--- config.mk ---
export PLATFORM = ihp-sg13g2
export DESIGN_NAME = cmd_router_flat
export DESIGN_NICKNAME = d
export VERILOG_FILES = /design/src/rtl/cmd_router_if.sv /design/src/rtl/cmd_router.sv /design/src/flat_wrapper.sv
export SDC_FILE = /design/constraint.sdc
export NUM_CORES = 2
export LEC_CHECK = 0
export BUFFER_PORTS_ARGS = -buffer_cell sg13g2_buf_2
export CAP_MARGIN = 20
export CORE_UTILIZATION = 46
export DETAILED_ROUTE_END_ITERATION = 10
export HOLD_SLACK_MARGIN = 0.12
export PLACE_DENSITY = 0.66
export SYNTH_ARGS = -nofsm -noshare
export SYNTH_HDL_FRONTEND = slang
export SYNTH_SLANG_ARGS = --single-unit
export TNS_END_PERCENT = 50
--- constraint.sdc ---
create_clock -name clk -period 2 [get_ports clk]
set_input_delay 0.3 -clock clk [delete_from_list [all_inputs] [get_ports clk]]
set_output_delay 0.3 -clock clk [all_outputs]
set_load 0.005 [all_outputs]
--- src/rtl/cmd_router_if.sv ---
// Host-stream and channel-side signals of cmd_router.
// slave is the router's view; master is the host/sink view.
interface cmd_router_if #(
    parameter int N_CH = 8,
    parameter int DW   = 8
);
    logic [DW-1:0]   rx_data;
    logic            rx_valid;
    logic            rx_ready;
    logic [DW-1:0]   q;
    logic            q_last;
    logic [N_CH-1:0] valid_bus;
    logic [N_CH-1:0] out_ready;
    logic            crc_err;
    logic            dest_err;
    logic            timeout_err;
    logic [15:0]     err_cnt;

    modport slave (
        input  rx_data, rx_valid, out_ready,
        output rx_ready, q, q_last, valid_bus, crc_err, dest_err, timeout_err, err_cnt
    );

    modport master (
        output rx_data, rx_valid, out_ready,
        input  rx_ready, q, q_last, valid_bus, crc_err, dest_err, timeout_err, err_cnt
    );
endinterface

--- src/rtl/cmd_router.sv ---
// Framed command parser: PREFIX DEST LEN payload CRC. Buffers the payload and
// forwards only fully validated packets to one of N_CH channels.
module cmd_router #(
    parameter int            N_CH        = 8,
    parameter int            DW          = 8,
    parameter int            DEPTH       = 256,
    parameter logic [DW-1:0] PREFIX      = 8'hAA,
    parameter bit            CRC_EN      = 1'b1,
    parameter int            TIMEOUT_CYC = 100000
) (
    input logic          clk,
    input logic          n_rst,
    cmd_router_if.slave  bus
);
    localparam int PW = $clog2(DEPTH);
    localparam int TW = $clog2(TIMEOUT_CYC + 1);

    typedef enum logic [2:0] {S_IDLE, S_DEST, S_LEN, S_DATA, S_CRC, S_FWD} state_t;

    state_t          state, state_n;
    logic [DW-1:0]   dest, len, crc;
    logic [PW-1:0]   ptr;
    logic [TW-1:0]   tcnt;
    logic [DW-1:0]   mem [DEPTH];
    logic            crc_err_r, dest_err_r, tmo_r;
    logic [15:0]     err_cnt_r;

    logic            acc, in_frame, tmo, hs, ptr_last, crc_bad, dest_bad;
    logic            ev_crc, ev_dest;
    logic [N_CH-1:0] vb;

    assign acc      = bus.rx_valid && (state != S_FWD);
    assign in_frame = (state == S_DEST) || (state == S_LEN) || (state == S_DATA) || (state == S_CRC);
    assign tmo      = in_frame && (tcnt == TW'(TIMEOUT_CYC - 1));
    assign ptr_last = (ptr == PW'(len) - PW'(1));
    assign crc_bad  = CRC_EN && (bus.rx_data != crc);
    assign dest_bad = 32'(dest) >= 32'(N_CH);
    assign vb       = (state == S_FWD) ? (N_CH'(1) << dest) : '0;
    // Only the addressed channel's ready matters; vb masks the others out.
    assign hs       = |(vb & bus.out_ready);

    always_comb begin
        state_n = state;
        ev_crc  = 1'b0;
        ev_dest = 1'b0;
        if (tmo) begin
            state_n = S_IDLE;
        end else begin
            case (state)
                S_IDLE: if (acc && bus.rx_data == PREFIX) state_n = S_DEST;
                S_DEST: if (acc) state_n = S_LEN;
                S_LEN:  if (acc) state_n = (bus.rx_data == '0) ? S_CRC : S_DATA;
                S_DATA: if (acc && ptr_last) state_n = S_CRC;
                S_CRC: begin
                    if (acc) begin
                        if (crc_bad) begin
                            ev_crc  = 1'b1;
                            state_n = S_IDLE;
                        end else if (dest_bad) begin
                            ev_dest = 1'b1;
                            state_n = S_IDLE;
                        end else if (len == '0) begin
                            state_n = S_IDLE;
                        end else begin
                            state_n = S_FWD;
                        end
                    end
                end
                S_FWD:  if (hs && ptr_last) state_n = S_IDLE;
                default: state_n = S_IDLE;
            endcase
        end
    end

    always_ff @(posedge clk or negedge n_rst) begin
        if (!n_rst) begin
            state      <= S_IDLE;
            dest       <= '0;
            len        <= '0;
            crc        <= '0;
            ptr        <= '0;
            tcnt       <= '0;
            crc_err_r  <= 1'b0;
            dest_err_r <= 1'b0;
            tmo_r      <= 1'b0;
            err_cnt_r  <= '0;
        end else begin
            state      <= state_n;
            crc_err_r  <= ev_crc;
            dest_err_r <= ev_dest;
            tmo_r      <= tmo;
            if ((ev_crc || ev_dest || tmo) && err_cnt_r != 16'hFFFF)
                err_cnt_r <= err_cnt_r + 16'd1;
            tcnt <= (!in_frame || acc || tmo) ? '0 : tcnt + TW'(1);

            // A word arriving in the abort cycle is dropped with the frame.
            if (acc && !tmo) begin
                case (state)
                    S_DEST: begin
                        dest <= bus.rx_data;
                        crc  <= bus.rx_data;
                    end
                    S_LEN: begin
                        len <= bus.rx_data;
                        crc <= crc + bus.rx_data;
                        ptr <= '0;
                    end
                    S_DATA: begin
                        crc <= crc + bus.rx_data;
                        ptr <= ptr + PW'(1);
                    end
                    default: ;
                endcase
            end
            if (state == S_CRC && state_n == S_FWD) ptr <= '0;
            if (hs) ptr <= ptr + PW'(1);
            if (state_n == S_IDLE && state != S_IDLE) ptr <= '0;
        end
    end

    always_ff @(posedge clk) begin
        if (state == S_DATA && acc && !tmo) mem[ptr] <= bus.rx_data;
    end

    assign bus.rx_ready    = (state != S_FWD);
    assign bus.q           = (state == S_FWD) ? mem[ptr] : '0;
    assign bus.q_last      = (state == S_FWD) && ptr_last;
    assign bus.valid_bus   = vb;
    assign bus.crc_err     = crc_err_r;
    assign bus.dest_err    = dest_err_r;
    assign bus.timeout_err = tmo_r;
    assign bus.err_cnt     = err_cnt_r;
endmodule

--- src/flat_wrapper.sv ---
// flat-port wrapper written by rule: the top's interface ports become plain ports
module cmd_router_flat 
#(
    parameter int            N_CH        = 8,
    parameter int            DW          = 8,
    parameter int            DEPTH       = 256,
    parameter logic [DW-1:0] PREFIX      = 8'hAA,
    parameter bit            CRC_EN      = 1'b1,
    parameter int            TIMEOUT_CYC = 100000
)
  (clk, n_rst, bus_rx_data, bus_rx_valid, bus_out_ready, bus_rx_ready, bus_q, bus_q_last, bus_valid_bus, bus_crc_err, bus_dest_err, bus_timeout_err, bus_err_cnt);
  cmd_router_if #(.N_CH(N_CH), .DW(DW)) bus_i ();
  input logic clk;
  input logic n_rst;
  input wire logic [$bits(bus_i.rx_data)-1:0] bus_rx_data;
  input wire logic [$bits(bus_i.rx_valid)-1:0] bus_rx_valid;
  input wire logic [$bits(bus_i.out_ready)-1:0] bus_out_ready;
  output wire logic [$bits(bus_i.rx_ready)-1:0] bus_rx_ready;
  output wire logic [$bits(bus_i.q)-1:0] bus_q;
  output wire logic [$bits(bus_i.q_last)-1:0] bus_q_last;
  output wire logic [$bits(bus_i.valid_bus)-1:0] bus_valid_bus;
  output wire logic [$bits(bus_i.crc_err)-1:0] bus_crc_err;
  output wire logic [$bits(bus_i.dest_err)-1:0] bus_dest_err;
  output wire logic [$bits(bus_i.timeout_err)-1:0] bus_timeout_err;
  output wire logic [$bits(bus_i.err_cnt)-1:0] bus_err_cnt;
  assign bus_i.rx_data = bus_rx_data;
  assign bus_i.rx_valid = bus_rx_valid;
  assign bus_i.out_ready = bus_out_ready;
  assign bus_rx_ready = bus_i.rx_ready;
  assign bus_q = bus_i.q;
  assign bus_q_last = bus_i.q_last;
  assign bus_valid_bus = bus_i.valid_bus;
  assign bus_crc_err = bus_i.crc_err;
  assign bus_dest_err = bus_i.dest_err;
  assign bus_timeout_err = bus_i.timeout_err;
  assign bus_err_cnt = bus_i.err_cnt;
  cmd_router #(.N_CH(N_CH), .DW(DW), .DEPTH(DEPTH), .PREFIX(PREFIX), .CRC_EN(CRC_EN), .TIMEOUT_CYC(TIMEOUT_CYC)) u_core (.clk(clk), .n_rst(n_rst), .bus(bus_i));
endmodule
--- ihp-sg13g2_excerpts/config.mk ---
# From ihp-sg13g2/config.mk (excerpt)
# The design's config.mk overrides what is set with ?=.
export DONT_USE_CELLS += \
sg13g2_lgcp_1 \
sg13g2_sighold \
sg13g2_slgcp_1 \
sg13g2_dfrbp_2
export IO_PLACER_V ?= Metal2
export IO_PLACER_H ?= Metal3
export CORE_MARGIN ?= 17.5
export PLACE_DENSITY ?= 0.65
export MIN_ROUTING_LAYER    ?= Metal2
export MAX_ROUTING_LAYER    ?= Metal5
--- ihp-sg13g2_excerpts/tech.lef ---
# From ihp-sg13g2/lef/sg13g2_tech.lef (excerpt)
LAYER Metal2
  TYPE ROUTING ;
  DIRECTION VERTICAL ;
  PITCH 0.48 ;
  WIDTH 0.20 ;
END Metal2
LAYER Metal3
  TYPE ROUTING ;
  DIRECTION HORIZONTAL ;
  PITCH 0.42 ;
  WIDTH 0.20 ;
END Metal3
LAYER Metal4
  TYPE ROUTING ;
  DIRECTION VERTICAL ;
  PITCH 0.48 ;
  WIDTH 0.20 ;
END Metal4
LAYER Metal5
  TYPE ROUTING ;
  DIRECTION HORIZONTAL ;
  PITCH 0.42 ;
  WIDTH 0.20 ;
END Metal5
# From ihp-sg13g2/lef/sg13g2_stdcell.lef (excerpt)
SITE CoreSite
  CLASS CORE ;
  SIZE 0.48 BY 3.78 ;
END CoreSite
--- ihp-sg13g2_excerpts/setRC.tcl ---
# From ihp-sg13g2/setRC.tcl (excerpt)
# kohm/um and pF/um, for estimates until the routed wires are extracted.
set_layer_rc -layer Metal2 -resistance 2.53519E-03 -capacitance 1.69121E-04
set_layer_rc -layer Metal3 -resistance 1.54329E-03 -capacitance 1.82832E-04
set_layer_rc -layer Metal4 -resistance 6.31424E-04 -capacitance 1.66454E-04
set_layer_rc -layer Metal5 -resistance 6.84051E-04 -capacitance 8.57431E-05
set_wire_rc -signal -resistance 2.07259E-03 -capacitance 1.73072E-04
set_wire_rc -clock -resistance 2.48603E-03 -capacitance 1.44812E-04
--- ihp-sg13g2_excerpts/cells.lib ---
/* Parts of the Liberty data used for synthesis and timing (excerpt, values as in the source).
   Cells: for some kinds of gate, the type with the most instances after synthesis. It also covers
   part of the worst setup path after layout. Delay tables are given for some arcs of that path.
   Further tables are examples, with their first few index points only. Everything else is left out.
   */
/* ihp-sg13g2/lib/sg13g2_stdcell_typ_1p20V_25C.lib */
library (sg13g2_stdcell_typ_1p20V_25C) {
  delay_model : table_lookup;
  capacitive_load_unit (1,pf);
  leakage_power_unit : "1pW";
  time_unit : "1ns";
  voltage_unit : "1V";
  input_threshold_pct_fall : 50;
  input_threshold_pct_rise : 50;
  nom_temperature : 25;
  nom_voltage : 1.2;
  output_threshold_pct_fall : 50;
  output_threshold_pct_rise : 50;
  slew_lower_threshold_pct_fall : 20;
  slew_lower_threshold_pct_rise : 20;
  slew_upper_threshold_pct_fall : 80;
  slew_upper_threshold_pct_rise : 80;
  operating_conditions (sg13g2_stdcell_typ_1p20V_25C) {
    process : 1;
    temperature : 25;
    voltage : 1.2;
  }
  lu_table_template (TIMING_DELAY_7x7ds1) {
    variable_1 : input_net_transition;
    variable_2 : total_output_net_capacitance;
  }
  power_lut_template (passive_POWER_7x1ds1) {
    variable_1 : input_transition_time;
  }
  cell (sg13g2_buf_1) {
    area : 7.2576;
    cell_leakage_power : 110.317;
    pin (X) {
      direction : "output";
      function : "A";
    }
    pin (A) {
      direction : "input";
      capacitance : 0.00226339;
    }
  }
  cell (sg13g2_buf_2) {
    area : 9.072;
    pin (X) {
      direction : "output";
      function : "A";
      timing () {
        related_pin : "A";
        timing_sense : positive_unate;
        timing_type : combinational;
        cell_rise (TIMING_DELAY_7x7ds1) {
          index_1 ("0.0186, 0.0966, 0.174, 0.3294, 0.6408, 1.263, 2.5074");
          index_2 ("0.001, 0.0468, 0.078, 0.1296, 0.216, 0.36, 0.6");
          values ( \
            "0.0560683, 0.126202, 0.169967, 0.241918, 0.362315, 0.562233, 0.895548", \
            "0.0935084, 0.164723, 0.20844, 0.280341, 0.400506, 0.601202, 0.934418", \
            "0.117733, 0.190429, 0.234213, 0.306203, 0.42641, 0.626761, 0.960431", \
            "0.152792, 0.229717, 0.272788, 0.344359, 0.46425, 0.664215, 0.997503", \
            "0.200937, 0.287749, 0.330368, 0.401223, 0.520785, 0.719891, 1.05289", \
            "0.26609, 0.368462, 0.411913, 0.48229, 0.601108, 0.800279, 1.13212", \
            "0.354724, 0.48041, 0.528316, 0.600564, 0.719995, 0.917843, 1.24889" \
          );
        }
      }
    }
    pin (A) {
      direction : "input";
      capacitance : 0.00261926;
    }
  }
  cell (sg13g2_dfrbpq_1) {
    area : 48.9888;
    cell_leakage_power : 510.516;
    pin (Q) {
      direction : "output";
      function : "IQ";
    }
    pin (CLK) {
      direction : "input";
      capacitance : 0.00276968;
      internal_power () {
        rise_power (passive_POWER_7x1ds1) {
          index_1 ("0.0186, 0.0966, 0.174");
          values ( \
            "0.0110468, 0.0106605, 0.0106869" \
          );
        }
      }
    }
    pin (D) {
      direction : "input";
      capacitance : 0.00141962;
    }
    pin (RESET_B) {
      direction : "input";
      capacitance : 0.00508666;
    }
    ff (IQ,IQN) {
      clear : "RESET_B'";
      clocked_on : "CLK";
      next_state : "D";
    }
  }
  cell (sg13g2_dfrbpq_2) {
    area : 50.8032;
    pin (Q) {
      direction : "output";
      function : "IQ";
      timing () {
        related_pin : "CLK";
        timing_sense : non_unate;
        timing_type : rising_edge;
        cell_rise (TIMING_DELAY_7x7ds1) {
          index_1 ("0.0186, 0.0966, 0.174, 0.3294, 0.6408, 1.263, 2.5074");
          index_2 ("0.001, 0.0468, 0.078, 0.1296, 0.216, 0.36, 0.6");
          values ( \
            "0.167479, 0.239245, 0.282804, 0.354412, 0.474129, 0.673521, 1.006", \
            "0.205028, 0.276785, 0.320311, 0.392013, 0.511729, 0.711206, 1.04357", \
            "0.230715, 0.302456, 0.345941, 0.417511, 0.537241, 0.736556, 1.0695", \
            "0.269105, 0.340814, 0.384362, 0.455974, 0.575667, 0.774967, 1.10725", \
            "0.3243, 0.396061, 0.439583, 0.511148, 0.630938, 0.830225, 1.16242", \
            "0.400433, 0.47233, 0.515871, 0.587529, 0.707205, 0.906748, 1.23883", \
            "0.502744, 0.575123, 0.618683, 0.690349, 0.810033, 1.00941, 1.34157" \
          );
        }
      }
    }
    pin (CLK) {
      direction : "input";
      capacitance : 0.00277906;
    }
    pin (D) {
      direction : "input";
      capacitance : 0.00142328;
    }
    pin (RESET_B) {
      direction : "input";
      capacitance : 0.00513072;
    }
    ff (IQ,IQN) {
      clear : "RESET_B'";
      clocked_on : "CLK";
      next_state : "D";
    }
  }
  cell (sg13g2_mux2_1) {
    area : 18.144;
    cell_leakage_power : 246.339;
    pin (X) {
      direction : "output";
      function : "(!S*A0)+(S*A1)";
    }
    pin (A0) {
      direction : "input";
      capacitance : 0.00278055;
    }
    pin (A1) {
      direction : "input";
      capacitance : 0.00288461;
    }
    pin (S) {
      direction : "input";
      capacitance : 0.00505031;
    }
  }
  cell (sg13g2_nand2_1) {
    area : 7.2576;
    cell_leakage_power : 81.2456;
    pin (Y) {
      direction : "output";
      function : "!(A*B)";
    }
    pin (A) {
      direction : "input";
      capacitance : 0.00288593;
    }
    pin (B) {
      direction : "input";
      capacitance : 0.00297812;
    }
  }
}
# Word-level counts from Yosys, hierarchy flattened
# Memories as Yosys holds them, arrays and structs flattened.
# Index checks and enable logic that the tools add are counted.
# W data, S select, Z words.
[totals]
ff_bits = 71
mem_bits_rw = 2048
out_inout_bits = 37
mem_count = 1
[op_classes]
add_sub_neg = 5
order_cmp = 1
eq_ne = 12
shift = 1
muxes = 32
n_bitwise = 1
reduce_logical = 35
[memory_table]
columns = ["name", "depth", "width", "read_ports", "rd_ports_with_merged_regs", "wr", "line_no", "source"]
rows = [
  ["u_core.mem", 256, 8, 1, 0, 1, "cmd_router.sv:24", "logic [DW-1:0] mem [DEPTH];"],
]
[op_table]
columns = ["cell", "count"]
rows = [
  ["$mux W8", 6],
  ["$mux W3", 11],
  ["$pmux W8 S2", 2],
  ["$pmux W3 S6", 1],
  ["$add A17 B1 Y17 const B", 1],
  ["$eq A17 B17 Y1 const B", 1],
  ["$mux W17", 1],
  ["$add A16 B1 Y16 const B", 1],
  ["$logic_not A8 Y1", 2],
  ["$ne A16 B16 Y1 const B", 1],
  ["$logic_and A1 B1 Y1", 12],
  ["$mux W1", 11],
  ["$eq A3 B3 Y1 const B", 3],
  ["$add A8 B1 Y8 const B", 1],
  ["$add A8 B8 Y8", 1],
  ["$and A8 B8 Y8", 1],
  ["$eq A8 B8 Y1", 1],
  ["$eq A8 B8 Y1 const B", 1],
  ["$ge A8 B4 Y1 const B", 1],
  ["$ne A8 B8 Y1", 1],
  ["$reduce_and A2 Y1", 4],
  ["$reduce_or A8 Y1", 1],
  ["$shl A1 B8 Y8 const A", 1],
  ["$sub A8 B1 Y8 const B", 1],
  ["11 further kinds", 20],
]

# Longest topological paths before layout
[depth]
depth_word = 13
mapped_depth = 16

# Worst setup path before layout
# No wires, ideal clock.
[synth_timing]
kind = "reg2out"
start = "reg u_core.ptr[0]"
end = "out bus_q[7]"
t_arrival_ns = 1.674
slack_ns = 0.026
stages_incl_launch_ff = 12
cell_sequence = "dfrbpq_1 buf_2 buf_4 buf_4 buf_2 buf_4 mux4_1 mux2_1 a22oi_1 nand4_1 nor4_1 a21oi_1"
[synth_between]
elab_chain_len = 2
[synth_rtl]
columns = ["item", "line_no", "source"]
rows = [
  ["start: declaration", "cmd_router.sv:22", "logic [PW-1:0] ptr;"],
  ["start signal: assignment", "cmd_router.sv:110", "ptr <= ptr + PW'(1);"],
  ["start signal: assignment", "cmd_router.sv:116", "if (hs) ptr <= ptr + PW'(1);"],
  ["$mem_v2 Z256 W8", "n/a", ""],
  ["$mux W8", "cmd_router.sv:126", "assign bus.q = (state == S_FWD) ? mem[ptr] : '0;"],
  ["end: declaration", "flat_wrapper.sv:19", "output wire logic [$bits(bus_i.q)-1:0] bus_q;"],
]
# Every way passes these cells.

# Worst setup path in the final report
[layout_timing]
start = "reg u_core.ptr[0]"
end = "out bus_q[5]"
# Same word-level chain as after synthesis.

# The excerpt's cells in the synthesized netlist
[synth_cell_usage]
columns = ["cell_type", "count", "area_um2"]
rows = [
  ["mux2_1", 2152, 39045.9],
  ["dfrbpq_1", 2119, 103807.3],
  ["buf_1", 357, 2591.0],
  ["nand2_1", 231, 1676.5],
  ["buf_2", 185, 1678.3],
  ["types not in the excerpt (33)", 1594, 34940.8],
  ["all cells", 6638, 183739.8],
]

# Cell delays on the worst setup path of the routed design
# Extracted parasitics: loads include the wires, and delays are computed at the effective capacitance, not at the whole load.
[layout_launch]
kind = "reg2out"
launch_clk_at_ns = 0.4643
[layout_path_arcs]
columns = ["cell_type", "pins", "edge_in_out", "wire_delay_in_ns", "input_transition_ns", "fanout", "load_cap_pF", "arc_delay_ns", "t_out_ns"]
rows = [
  ["dfrbpq_2", "CLK -> Q", "rise -> rise", 0.0000, 0.0250, 3, 0.0574, 0.2562, 0.7205],
  ["buf_8", "A -> X", "rise -> rise", 0.0002, 0.1230, 2, 0.0426, 0.1184, 0.8391],
  ["buf_16", "A -> X", "rise -> rise", 0.0008, 0.0376, 5, 0.0815, 0.0792, 0.9191],
  ["buf_8", "A -> X", "rise -> rise", 0.0038, 0.0342, 5, 0.0355, 0.0768, 0.9998],
  ["buf_4", "A -> X", "rise -> rise", 0.0002, 0.0307, 5, 0.0426, 0.1112, 1.1112],
  ["mux4_1", "S0 -> X", "rise -> fall", 0.0002, 0.0574, 1, 0.0054, 0.2303, 1.3416],
  ["mux4_1", "A2 -> X", "fall -> fall", 0.0000, 0.0444, 1, 0.0182, 0.2425, 1.5842],
  ["a22oi_1", "A2 -> Y", "fall -> rise", 0.0005, 0.0872, 1, 0.0244, 0.2272, 1.8119],
  ["buf_2", "A -> X", "rise -> rise", 0.0007, 0.2348, 1, 0.0126, 0.1502, 1.9628],
  ["nand4_1", "A -> Y", "rise -> fall", 0.0003, 0.0445, 1, 0.0196, 0.2163, 2.1794],
  ["buf_4", "A -> X", "fall -> fall", 0.0006, 0.2557, 1, 0.0308, 0.1650, 2.3450],
  ["nor4_2", "A -> Y", "fall -> rise", 0.0016, 0.0456, 1, 0.0111, 0.1808, 2.5274],
  ["nor2_2", "B -> Y", "rise -> fall", 0.0001, 0.1634, 1, 0.0148, 0.0853, 2.6128],
  ["buf_2", "A -> X", "fall -> fall", 0.0004, 0.0730, 1, 0.0091, 0.0973, 2.7104],
]
[layout_path_end]
t_arrival_ns = 2.7106
required_time_ns = 1.7000
slack_ns = -1.0106

==> impl_metrics.json <==
{
  "crit_path_start": "u_core.ptr[0]",
  "synth.distinct_cells": 38,
  "area_growth_pct": 25.8,
  "dr.pass1.iters": 4,
  "die_w_um": 667,
  "fanout_violations": 1,
  "drive_gt1_share_pct": 16.0,
  "hold_ws_ns": 0.291,
  "crit_arrival_ns": 2.71,
  "finalHoldViolCount": 0,
  "synth_top_area_cell": "dfrbpq_1",
  "cts_buffers": 346,
  "ys_seq_elements": 2119,
  "rows": 166,
  "start_util_pct": 46.4,
  "finalNetCount": 9905,
  "gr-total-overflow": 0,
  "drv_slew": 0,
  "multi_input_area_um2": 71000,
  "syn_inst": 6638,
  "ant_nets": 0,
  "cts_root_buf": "buf_16",
  "critPathMaxFanout": 5,
  "antenna_found_initial": 2,
  "critical_path_buf_inv_count": 7,
  "hold_class": "reg2reg",
  "final_cell_mix": "2142 x mux2_1, 2112 x dfrbpq_1, 2048 x tiehi",
  "initialDrtViolationCount": 2898,
  "grt_pass1_wl_um": 559000,
  "grt_pass1_vias": 66100,
  "cp-endpoint": "bus_q[5]",
  "clkSinkCount": 2119,
  "nWellTaps": 0,
  "htreeDepth": 6,
  "utilization_pct": 58.3,
  "r2r_slack_ns": -0.06,
  "viasPerCell": 6.15,
  "fin_ws_ns": -1.01,
  "drc_errors": 0,
  "required_ns": 1.70,
  "worst_pin_slew_ns": 0.421,
  "fillers": 18600,
  "place_congestion": 0.476,
  "clockBufferDepth": 4,
  "wl_um": 390000,
  "yosysSeqAreaShare_pct": 56.5,
  "clock_latency_ns": 0.47,
  "synth_top_area_share_pct": 56.5,
  "wire_per_inst_um": 39.3,
  "grt_max_degree": 17,
  "powerDensity_nw_per_um2": 568,
  "reg2reg_from": "u_core.state[0]",
  "ff_latch_area_um2": 104000,
  "failed_checks": "max-fanout violations, negative setup slack",
  "slew_headroom_pct": 83.2,
  "avgSynthCellArea_um2": 27.7,
  "ys_top_cells_by_area": "dfrbpq_1 56%, mux2_1 21%, mux4_1 12%",
  "fp.dieH_um": 667,
  "slowest_delay_ns": 0.26,
  "crit_family": "buffers and inverters",
  "max-vdd-ir-drop_mv": 14.2,
  "clk_pin_slew_worst_paths_ns": 0.03,
  "grtUsageTotal_pct": 11.0,
  "rsz0062_at_grt": "true",
  "vias": 60900,
  "drv_cap": 0,
  "period_needed_ns": 3.01,
  "rr_endpoint": "u_core.mem[142][7]",
  "endpoint_kind": "primary output",
  "cp.depth": 13,
  "ios": 56,
  "fmax_mhz": 332,
  "syn_area_um2": 184000,
  "dpl.hpwl_um": 293000,
  "io_buffers": 55,
  "worst-setup-path-type": "reg2out",
  "cellLeakagePower_nw": 12300,
  "finClkSkew_ns": 0.0155,
  "layout_commonest_cell": "mux2_1",
  "die_area_um2": 445000,
  "cts_tree": "done",
  "cp-start-kind": "flop",
  "crit_chain": "buf_8 -> buf_16 -> buf_8 -> buf_4 -> mux4_1 -> mux4_1 -> a22oi_1 -> buf_2 -> nand4_1 -> buf_4 -> nor4_2 -> nor2_2 -> buf_2",
  "finalCritPeriodShare_pct": 151,
  "setup_viol": 123,
  "rr_worst_depth": 15,
  "synth-warning-count": 1,
  "cp_slowest_cell": "dfrbpq_2",
  "power_mw": 131,
  "core-area_um2": 396000,
  "status": "finished with violations"
}
-- worst reg2reg max path, stage delays in order, from the launching register on --
cell      delay [ns]
dfrbpq_2        0.19
buf_2           0.08
nor2_2          0.08
xnor2_1         0.16
or4_1           0.20
and2_2          0.14
nand2_2         0.08
buf_16          0.11
buf_16          0.10
buf_16          0.08
nor3_2          0.14
buf_8           0.14
buf_8           0.09
nand2_2         0.08
buf_8           0.12
mux2_1          0.14
-- report_power, final --
part | switching (mW) | internal [mW]
sequential | 0.767 | 59.8
combinational | 10.7 | 19.4
clock | 13.5 | 27.1
-- state kept, by name (all words and copies together) (netlist names) --
register                cells
u_core.bus.crc_err          1
u_core.crc                  8
u_core.ptr                  8
u_core.dest                 8
u_core.state                3
u_core.len                  8
u_core.tcnt                17
u_core.mem               2048
u_core.bus.timeout_err      1
u_core.bus.err_cnt         16
u_core.bus.dest_err         1
-- final cells by class --
type | count | area share, %
flip-flops and latches | 2119 | 44.9
clock buffers | 373 | 7.32
repair buffers | 1691 | 10.5
inverters | 27 | 0.0675
diodes | 1 | 0.00235
multi-input cells | 3653 | 30.7
tie cells | 2048 | 6.43
clock inverters | 1 | 0.00235
-- stage by stage --
step | std cells | TNS, ns | area, um2 | worst slack (ns)
4_1_cts | 9822 | -9.57 | 228000 | -1.19
3_5_place_dp | 9400 | -20.57 | 209000 | -1.13
2_1_floorplan | 8685 | 0 | 199000 | 0.0259
5_1_grt | 9912 | -146.46 | 231000 | -1.32
3_3_place_gp | 9398 | -16.07 | 209000 | -1.07
6_report | 9913 | -8.81 | 231000 | -1.01
-- cells in the mapped netlist (all sizes together) --
cell and n:
nor2 106, buf 838, and3 6, nor3 65, o21ai 24, or3 2
and4 8, a221oi 13, tiehi 1, mux2 2152, mux4 593, nor2b 17
a22oi 71, a21oi 43, xor2 19, and2 24, nand3b 4, nand3 44
nand2b 22, nand4 18, nor4 27, a21o 13, xnor2 31, or2 12
nand2 332, inv 27, or4 7, dfrbpq 2119
-- kinds of logic (layout without fill, tap and decap cells) --
logic type                Yosys count  in the layout  share of synthesized area (%)
and+or+nand+nor                   694            694                           3.40
xor gates and xnor gates           50             50                          0.395
AOI/OAI and AO/OA                 164            164                          0.943
muxes                            2745           2745                           33.5
other                               1           2049                        0.00395
buffers and inverters             865           2092                           5.22
DFF                              2119           2119                           56.5
-- worst min-delay path by stage --
stage,depth (start not counted),start,endpoint
6_report,1,u_core.bus.err_cnt[6],u_core.bus.err_cnt[6]
5_1_grt,4,bus_rx_data[1],u_core.crc[1]
4_1_cts,4,bus_rx_data[1],u_core.crc[1]
3_5_place_dp,1,u_core.bus.err_cnt[6],u_core.bus.err_cnt[6]
3_3_place_gp,1,u_core.bus.err_cnt[6],u_core.bus.err_cnt[6]
2_1_floorplan,2,u_core.dest[6],u_core.dest[6]
-- routing by layer --
layer | part of all wire (%) | global-route usage (%) | vias to the layer above | wire, um
Metal1 | - | - | 31100 | -
Metal5 | 0.10 | 0.0379 | - | 397
Metal2 | 52 | 25.6 | 29100 | 204000
Metal4 | 1.5 | 0.206 | 12 | 5850
Metal3 | 46 | 18.6 | 730 | 179000
-- timing repair --
action / 4_1_cts / 5_1_grt
endpoints found under the hold margin: 19 / 0
gates cloned: 0 / 0
endpoints found under the setup margin: 717 / 1133
hold buffers: 8 / 0
setup buffers: 50 / 97
gates resized for setup: 208 / 295
pin swaps: 49 / 78
Power figures use the tool's default switching activity.
